`src/rtl/conv_transposed_1d_dilated_stream.sv`:
```
// Streaming transposed 1D convolution: each accepted sample is scattered into a
// window of SPAN accumulators, and finished outputs drain through valid/ready.
module conv_transposed_1d_dilated_stream #(
    parameter int DATA_W   = 16,
    parameter int W_W      = 16,
    parameter int ACC_W    = 40,
    parameter int KERNEL   = 3,
    parameter int STRIDE   = 2,
    parameter int DILATION = 2,
    parameter int HAS_BIAS = 0
) (
    input  logic                          clk,
    input  logic                          rst,
    input  logic                          in_valid,
    output logic                          in_ready,
    input  logic signed [DATA_W-1:0]      in_data,
    input  logic                          in_last,
    output logic                          out_valid,
    input  logic                          out_ready,
    output logic signed [ACC_W-1:0]       out_data,
    output logic                          out_last,
    input  logic                          w_we,
    input  logic [$clog2(KERNEL+1)-1:0]   w_addr,
    input  logic signed [W_W-1:0]         w_data,
    output logic                          busy
);
    localparam int SPAN  = DILATION * (KERNEL - 1) + 1;
    localparam int AW    = $clog2(KERNEL + 1);
    localparam int CNT_W = $clog2(SPAN + 1);
    localparam int P_W   = DATA_W + W_W;
    localparam bit EXACT = (SPAN == STRIDE);

    if (STRIDE > SPAN) begin : g_bad_stride
        $error("STRIDE must not exceed the dilated kernel span");
    end

    typedef enum logic [1:0] {ACCEPT, EMIT, FLUSH} state_t;

    state_t                   state_q;
    logic [CNT_W-1:0]         cnt_q;
    logic                     last_q;
    logic signed [ACC_W-1:0]  acc_q     [SPAN];
    logic signed [ACC_W-1:0]  acc_d     [SPAN];
    logic signed [ACC_W-1:0]  acc_shift [SPAN];
    logic signed [P_W-1:0]    prod      [KERNEL];
    logic signed [W_W-1:0]    w_q       [KERNEL];
    logic signed [W_W-1:0]    bias_q;

    // Products use the registered weights, so a same-cycle write only affects later samples.
    always_comb begin
        for (int k = 0; k < KERNEL; k++) begin
            prod[k] = P_W'(in_data) * P_W'(w_q[k]);
        end
        for (int j = 0; j < SPAN; j++) begin
            acc_d[j] = acc_q[j];
        end
        for (int k = 0; k < KERNEL; k++) begin
            acc_d[k*DILATION] = acc_q[k*DILATION] + ACC_W'(prod[k]);
        end
        for (int j = 0; j < SPAN - 1; j++) begin
            acc_shift[j] = acc_q[j+1];
        end
        acc_shift[SPAN-1] = '0;
    end

    always_ff @(posedge clk) begin
        if (rst) begin
            for (int k = 0; k < KERNEL; k++) begin
                w_q[k] <= '0;
            end
            bias_q <= '0;
        end else if (w_we) begin
            for (int k = 0; k < KERNEL; k++) begin
                if (w_addr == AW'(k)) begin
                    w_q[k] <= w_data;
                end
            end
            if (HAS_BIAS != 0 && w_addr == AW'(KERNEL)) begin
                bias_q <= w_data;
            end
        end
    end

    // NOTE: the accumulator array is reset explicitly because a new frame must start from zero.
    always_ff @(posedge clk) begin
        if (rst) begin
            state_q <= ACCEPT;
            cnt_q   <= '0;
            last_q  <= 1'b0;
            for (int j = 0; j < SPAN; j++) begin
                acc_q[j] <= '0;
            end
        end else begin
            case (state_q)
                ACCEPT: begin
                    if (in_valid) begin
                        acc_q   <= acc_d;
                        last_q  <= in_last;
                        cnt_q   <= CNT_W'(STRIDE);
                        state_q <= EMIT;
                    end
                end
                EMIT: begin
                    if (out_ready) begin
                        acc_q <= acc_shift;
                        cnt_q <= cnt_q - CNT_W'(1);
                        if (cnt_q == CNT_W'(1)) begin
                            if (last_q && !EXACT) begin
                                cnt_q   <= CNT_W'(SPAN - STRIDE);
                                state_q <= FLUSH;
                            end else begin
                                last_q  <= 1'b0;
                                state_q <= ACCEPT;
                            end
                        end
                    end
                end
                FLUSH: begin
                    if (out_ready) begin
                        acc_q <= acc_shift;
                        cnt_q <= cnt_q - CNT_W'(1);
                        if (cnt_q == CNT_W'(1)) begin
                            last_q  <= 1'b0;
                            state_q <= ACCEPT;
                        end
                    end
                end
                default: state_q <= ACCEPT;
            endcase
        end
    end

    assign in_ready  = (state_q == ACCEPT);
    assign busy      = (state_q != ACCEPT);
    assign out_valid = (state_q != ACCEPT);
    assign out_data  = acc_q[0] + ((HAS_BIAS != 0) ? ACC_W'(bias_q) : '0);
    assign out_last  = (cnt_q == CNT_W'(1)) &&
                       ((state_q == FLUSH) || (state_q == EMIT && last_q && EXACT));
endmodule

```
`config.mk`:
```
export PLATFORM = ihp-sg13g2
export DESIGN_NAME = conv_transposed_1d_dilated_stream
export DESIGN_NICKNAME = d
export VERILOG_FILES = /design/src/rtl/conv_transposed_1d_dilated_stream.sv
export SDC_FILE = /design/constraint.sdc
export NUM_CORES = 2
export LEC_CHECK = 0
export BUFFER_PORTS_ARGS = -buffer_cell sg13g2_buf_2
export CAP_MARGIN = 40
export CORE_ASPECT_RATIO = 0.5
export CORE_MARGIN = 20
export CORE_UTILIZATION = 50
export CTS_BUF_LIST = sg13g2_buf_2
export DETAILED_ROUTE_END_ITERATION = 8
export PLACE_DENSITY = 0.78
export SLEW_MARGIN = 25
export SYNTH_ARGS = -nofsm -noshare
export SYNTH_HDL_FRONTEND = slang
export SYNTH_SLANG_ARGS = --single-unit
export TNS_END_PERCENT = 50
```
`constraint.sdc`:
```
create_clock -name clk -period 6.2 [get_ports clk]
set_input_delay 1.24 -clock clk [delete_from_list [all_inputs] [get_ports clk]]
set_output_delay 1.24 -clock clk [all_outputs]
set_load 0.1 [all_outputs]
```
== Word level (Yosys, flattened, before mapping) ==
Memories as Yosys holds them, arrays and structs flattened.
Index checks and enable logic that the tools add are counted.
Storage, ports and cells
  bits in registers: 206
  RAM bits: 48
  bits of input ports: 40
  output and inout port bits: 44
  word-level logic and storage cells: 83
  memories: 1
Cells by class
  add/subtract/negate cells: 4
  multipliers: 3
  equality and inequality tests: 11
  multiplexer cells: 40
  bitwise operators: 4
  reductions and logical operators: 12
Memory list
  w_q: depth 3, width 16, read ports 3, clocked after Yosys merged registers in 0, write ports 3, line 46  | logic signed [W_W-1:0] w_q [KERNEL];
Operators by type and width (number)
  200-bit 2-to-1 mux: 2
  200-bit case mux with 2 select lines: 1
  40-bit by 32-bit adder with 40-bit output: 3
  16-bit by 16-bit multiplier with 32-bit output: 3
  16-bit 2-to-1 mux: 3
  1-bit 2-to-1 mux: 20
  3-bit 2-to-1 mux: 5
  2-bit 2-to-1 mux: 6
  2-bit != test, second input constant: 5
  3-bit case mux with 3 select lines: 1
  2-bit case mux with 3 select lines: 1
  3-bit AND reduction: 2
  6-bit AND reduction: 1
  5-bit AND reduction: 1
  2-bit by 1-bit equality test with 1-bit output, second input constant: 2
  2-bit equality test, second input constant: 2
  2-bit zero test: 2
  4-bit AND reduction: 1
  2-bit nonzero test: 2
  3-bit by 1-bit equality test with 1-bit output, second input constant: 1
  1-bit bitwise OR: 3
  1-bit case mux with 3 select lines: 1
  3-bit nonzero test: 1
  3-bit by 1-bit subtractor with 3-bit output, second input constant: 1
  4 further kinds: 4

== Logic depth before layout (Yosys ltp) ==
  word-level depth: 6
  mapped depth: 48
  gate-level depth less buffers: 35

== Least setup slack after synthesis ==
No wires, ideal clock.
  kind: input port to flip-flop
  start: input in_data[0]
  end: register acc_q[199] (netlist bit)
  library setup time: 0.117 ns
  data arrival time: 5.863 ns
  required time: 6.083 ns
  slack: 0.220 ns
  stages: 46
  buffers on the path: 11
  cell sequence: buf_4 -> buf_8 -> nand3b_1 -> a21o_1 -> and4_1 -> xor2_1 -> a22oi_1 -> or3_1 -> buf_1 -> a21o_1 -> buf_1 -> and3_1 -> o21ai_1 -> a21o_1 -> buf_1 -> a21oi_1 -> a221oi_1 -> buf_2 -> (+10 left out) -> o21ai_1 -> and3_1 -> o21ai_1 -> a21o_1 -> a21o_1 -> buf_4 -> a22oi_1 -> a221oi_1 -> o21ai_1 -> buf_4 -> a21oi_2 -> buf_8 -> nand3_1 -> o21ai_1 -> a21oi_1 -> nor3_2 -> xnor2_1 -> a21o_1
Between the ends
  word-level cells in the longest chain between the ends: 4
RTL lines
  start: declaration: line 16  | input logic signed [DATA_W-1:0] in_data,
  16-bit by 16-bit multiplier with 32-bit output: line 52  | prod[k] = P_W'(in_data) * P_W'(w_q[k]);
  40-bit by 32-bit adder with 40-bit output: line 58  | acc_d[k*DILATION] = acc_q[k*DILATION] + ACC_W'(prod[k]);
  200-bit 2-to-1 mux: line 96  | if (in_valid) begin
  200-bit case mux with 2 select lines: line 94  | case (state_q)
  end signal: assignment: line 105  | acc_q <= acc_shift;
  end signal: assignment: line 120  | acc_q <= acc_shift;
  end: declaration: line 42  | logic signed [ACC_W-1:0] acc_q [SPAN];
Every way passes these cells. The select of a mux whose other input is x is not followed.
A chain may end at the register's enable or synchronous reset.

== Worst setup path in the final report ==
  start: input in_data[2]
  end: register acc_q[119] (netlist bit)
The elaborated chain is that of the path after synthesis.

==> key figures <==
Synthesis
  – Xor and xnor area share after synthesis: 24.7%
  – Synth cell types: 36
  – Mux contribution to synthesized area: 1.18%
  – Synth Flop Type: dfrbpq_1
  – Mapped Cells: 10600
  – Synthesized cell area: 114000 um2
  – Syn avg cell area: 10.7 um2
  – Simple-gate share of the synthesized area: 29.4%
  – Yosys Warn Count: 1
  – Compound-Gate Fraction of Synth Area: 22.1%
  – #FFs+latches synth: 254
  – Main combinational cell family by area after synthesis: simple AND/OR/NAND/NOR gates
  – Register area share after synthesis: 10.9%

Timing
  – Worst setup margin: 309 ps
  – Min Tclk post-route: 5890 ps
  – Unrepaired setup endpoints after global routing: no
  – Measured slew at the worst slew-check pin: 646 ps
  – Fin crit share: 95.0%
  – Max-fanout violation count: 1
  – Final setup violation count: 0
  – Final Slew Violations: 0
  – Worst slew margin: 74.2%
  – Clk_skew: 92.8 ps
  – Fmax: 170 MHz
  – Final Hold Viols: 0

CTS
  – Post-CTS setup buffer count: 0
  – Root buf cell: buf_2
  – Deepest clock path buffer count: 3
  – Worst-path clk slew: 50 ps
  – H-tree levels: 4
  – Clock latency at the later pin of the worst-skew pair: 770 ps
  – Hold buffers post-CTS: 0
  – CTS tree: done
  – # clock sinks: 254
  – CTS buffer count: 80
  – CTS resizes: 0

Placement
  – Hpwl dp: 232 mm
  – Pre-CTS setup slack: -342 ps
  – RD Place Congestion: 0.504
  – Port bufs: 83
  – Placed cell count: 11600

Route
  – Avg WL per Cell: 23.4 um
  – Final WL: 276 mm
  – DRC viols: 0
  – Antenna Nets Post-Route: 0
  – DR vias: 71100
  – 1st-pass router iterations: 5
  – DR iter-0 viols: 4783
  – Via density per instance: 6.04

Floorplan
  – Num ports: 84
  – Starting density of the core: 50.8%
  – Rows: 88
  – Die width: 715 um
  – Placeable Area: 224000 um2
  – Die height: 377 um
  – Full die area: 270000 um2
  – # Taps: 0

Outcome
  – Failing checks: fanout limit
  – Outcome: finished with violations

Setup path
  – Critical Path RT: 6760 ps
  – Worst setup path class: in -> reg
  – CP Data Arrival Time: 6450 ps
  – Top cell by count, worst path: o21ai_1
  – Nature of the critical path startpoint: input port
  – Critical path fanouts, max: 8
  – Slowest stage delay, CP: 230 ps
  – Slowest CP cell: xnor2_1
  – Endpoint class of the critical path: register

Pwr
  – Maximum vdd drop: 8.60 mV
  – Clk pwr share: 5.9%
  – PD cells: 116 nW/um2
  – Int Pwr: 7.17 mW
  – Sw Pwr: 6.99 mW
  – Final Total Pwr: 14.2 mW
  – Gate power share: 73.5%
  – Sequential cell fraction of total power: 20.7%
  – Switching share of power: 49.3%
  – Lkg Pwr: 6910 nW

Layout
  – Fin nets: 11800
  – Finished Layout Cells: 11800
  – Commonest non-fill, non-tap cell in the layout: buf_1
  – Fillers: 13400
  – Layout cell share with drive strength beyond 1: 3.44%
  – P&R area growth vs syn: 6.82%
  – Commonest cells after routing, fill and taps aside: 1830 x buf_1, 1790 x nand2_1, 1492 x xnor2_1, 1094 x o21ai_1, 919 x nor2_1

Flow run
  – Max_cap viols: 0

Global routing
  – Global-route wire length before repair: 426 mm
  – Vias in the first global route: 66800
  – Initial antenna violation count: 3
  – GRT Overall Usage: 12.7%
  – Largest net degree at the start of global routing: 17
  – Total congestion overflow: 0

Hold path
  – Hold WC Path Type: reg -> reg
## per-stage QoR
step | instance area (um2) | hold WS, ps | util, % | setup TNS (ps)
2_1_floorplan | 116000 | 277 | - | 0
3_3_place_gp | 121000 | 282 | 53.8 | -1340
3_5_place_dp | 121000 | 287 | 53.8 | -3230
4_1_cts | 122000 | 301 | 54.2 | 0
5_1_grt | 122000 | 317 | 54.2 | 0
6_report | 122000 | 300 | 54.2 | 0
## path summary, 6_finish.rpt
path | startpoint | end | slack, ps | cells past startpoint
hold reg to reg | acc_q[111] | acc_q[111] | 300 | 2
hold / removal | acc_q[111] | acc_q[111] | 300 | 2
setup reg to reg | w_q[0][36] | acc_q[39] | 530 | 39
setup / recovery | in_data[2] | acc_q[119] | 310 | 41
## power groups by stage
stage	sequential (mW)	clock, mW	combinational [mW]
global route	2.96	0.903	11.4
global placement	2.95	0	9.87
detailed placement	2.96	0	10.2
floorplan	2.68	0	8.29
CTS	2.92	0.810	10.2
finish	2.93	0.832	10.4
## cell type report
cell class,count,area (um2),area share [%]
Tie cell,254,1840,1.52
Sequential cell,254,12400,10.2
Multi-Input combinational cell,8717,88100,72.4
Clock inverter,38,249,0.204
Antenna cell,8,43.5,0.0358
Clock buffer,81,735,0.604
Inverter,311,1690,1.39
Timing Repair Buffer,2103,16600,13.6
## critical path, delay by kind of cell
family	cells	cell delay, ps
compound gates	23	2740
xor+xnor	6	980
buf+inv	6	860
simple gates	6	620
## routing by layer
metal	GRT usage, %	up-vias	routed length [um]
Metal2	27.8	31500	122000
Metal5	0.157	-	1830
Metal4	0.371	112	17800
Metal3	22.9	2946	134000
Metal1	-	36500	-
## sequential cells by signal, summed over array words and instances (netlist names)
name / count
acc_d: 80
acc_q: 120
cnt_q: 3
last_q: 1
state_q: 2
w_q: 48
## synth_stat cells (203+ instances only)
cell      number  share of area (%)
nand3_1      211                1.7
dfrbpq_1     254                 11
or2_1        211                1.7
xnor2_1     1492                 19
a21o_1       203                2.3
buf_1        999                6.4
nor2_1       919                5.9
a21oi_1      862                6.9
nand2_1     1791                 11
inv_1        310                1.5
a22oi_1      236                2.2
xor2_1       444                5.7
o21ai_1     1094                8.7
nand2b_1     224                1.8
and2_1       287                2.3
## cell families (layout without fill, tap and decap cells)
family / Yosys count / after routing
other cells: 1 / 262
simple gates: 4155 / 4155
mux: 74 / 74
flops: 254 / 254
compound gates: 2552 / 2552
xor+xnor: 1936 / 1936
buf+inv: 1630 / 2533
Power figures use the tool's default switching activity.
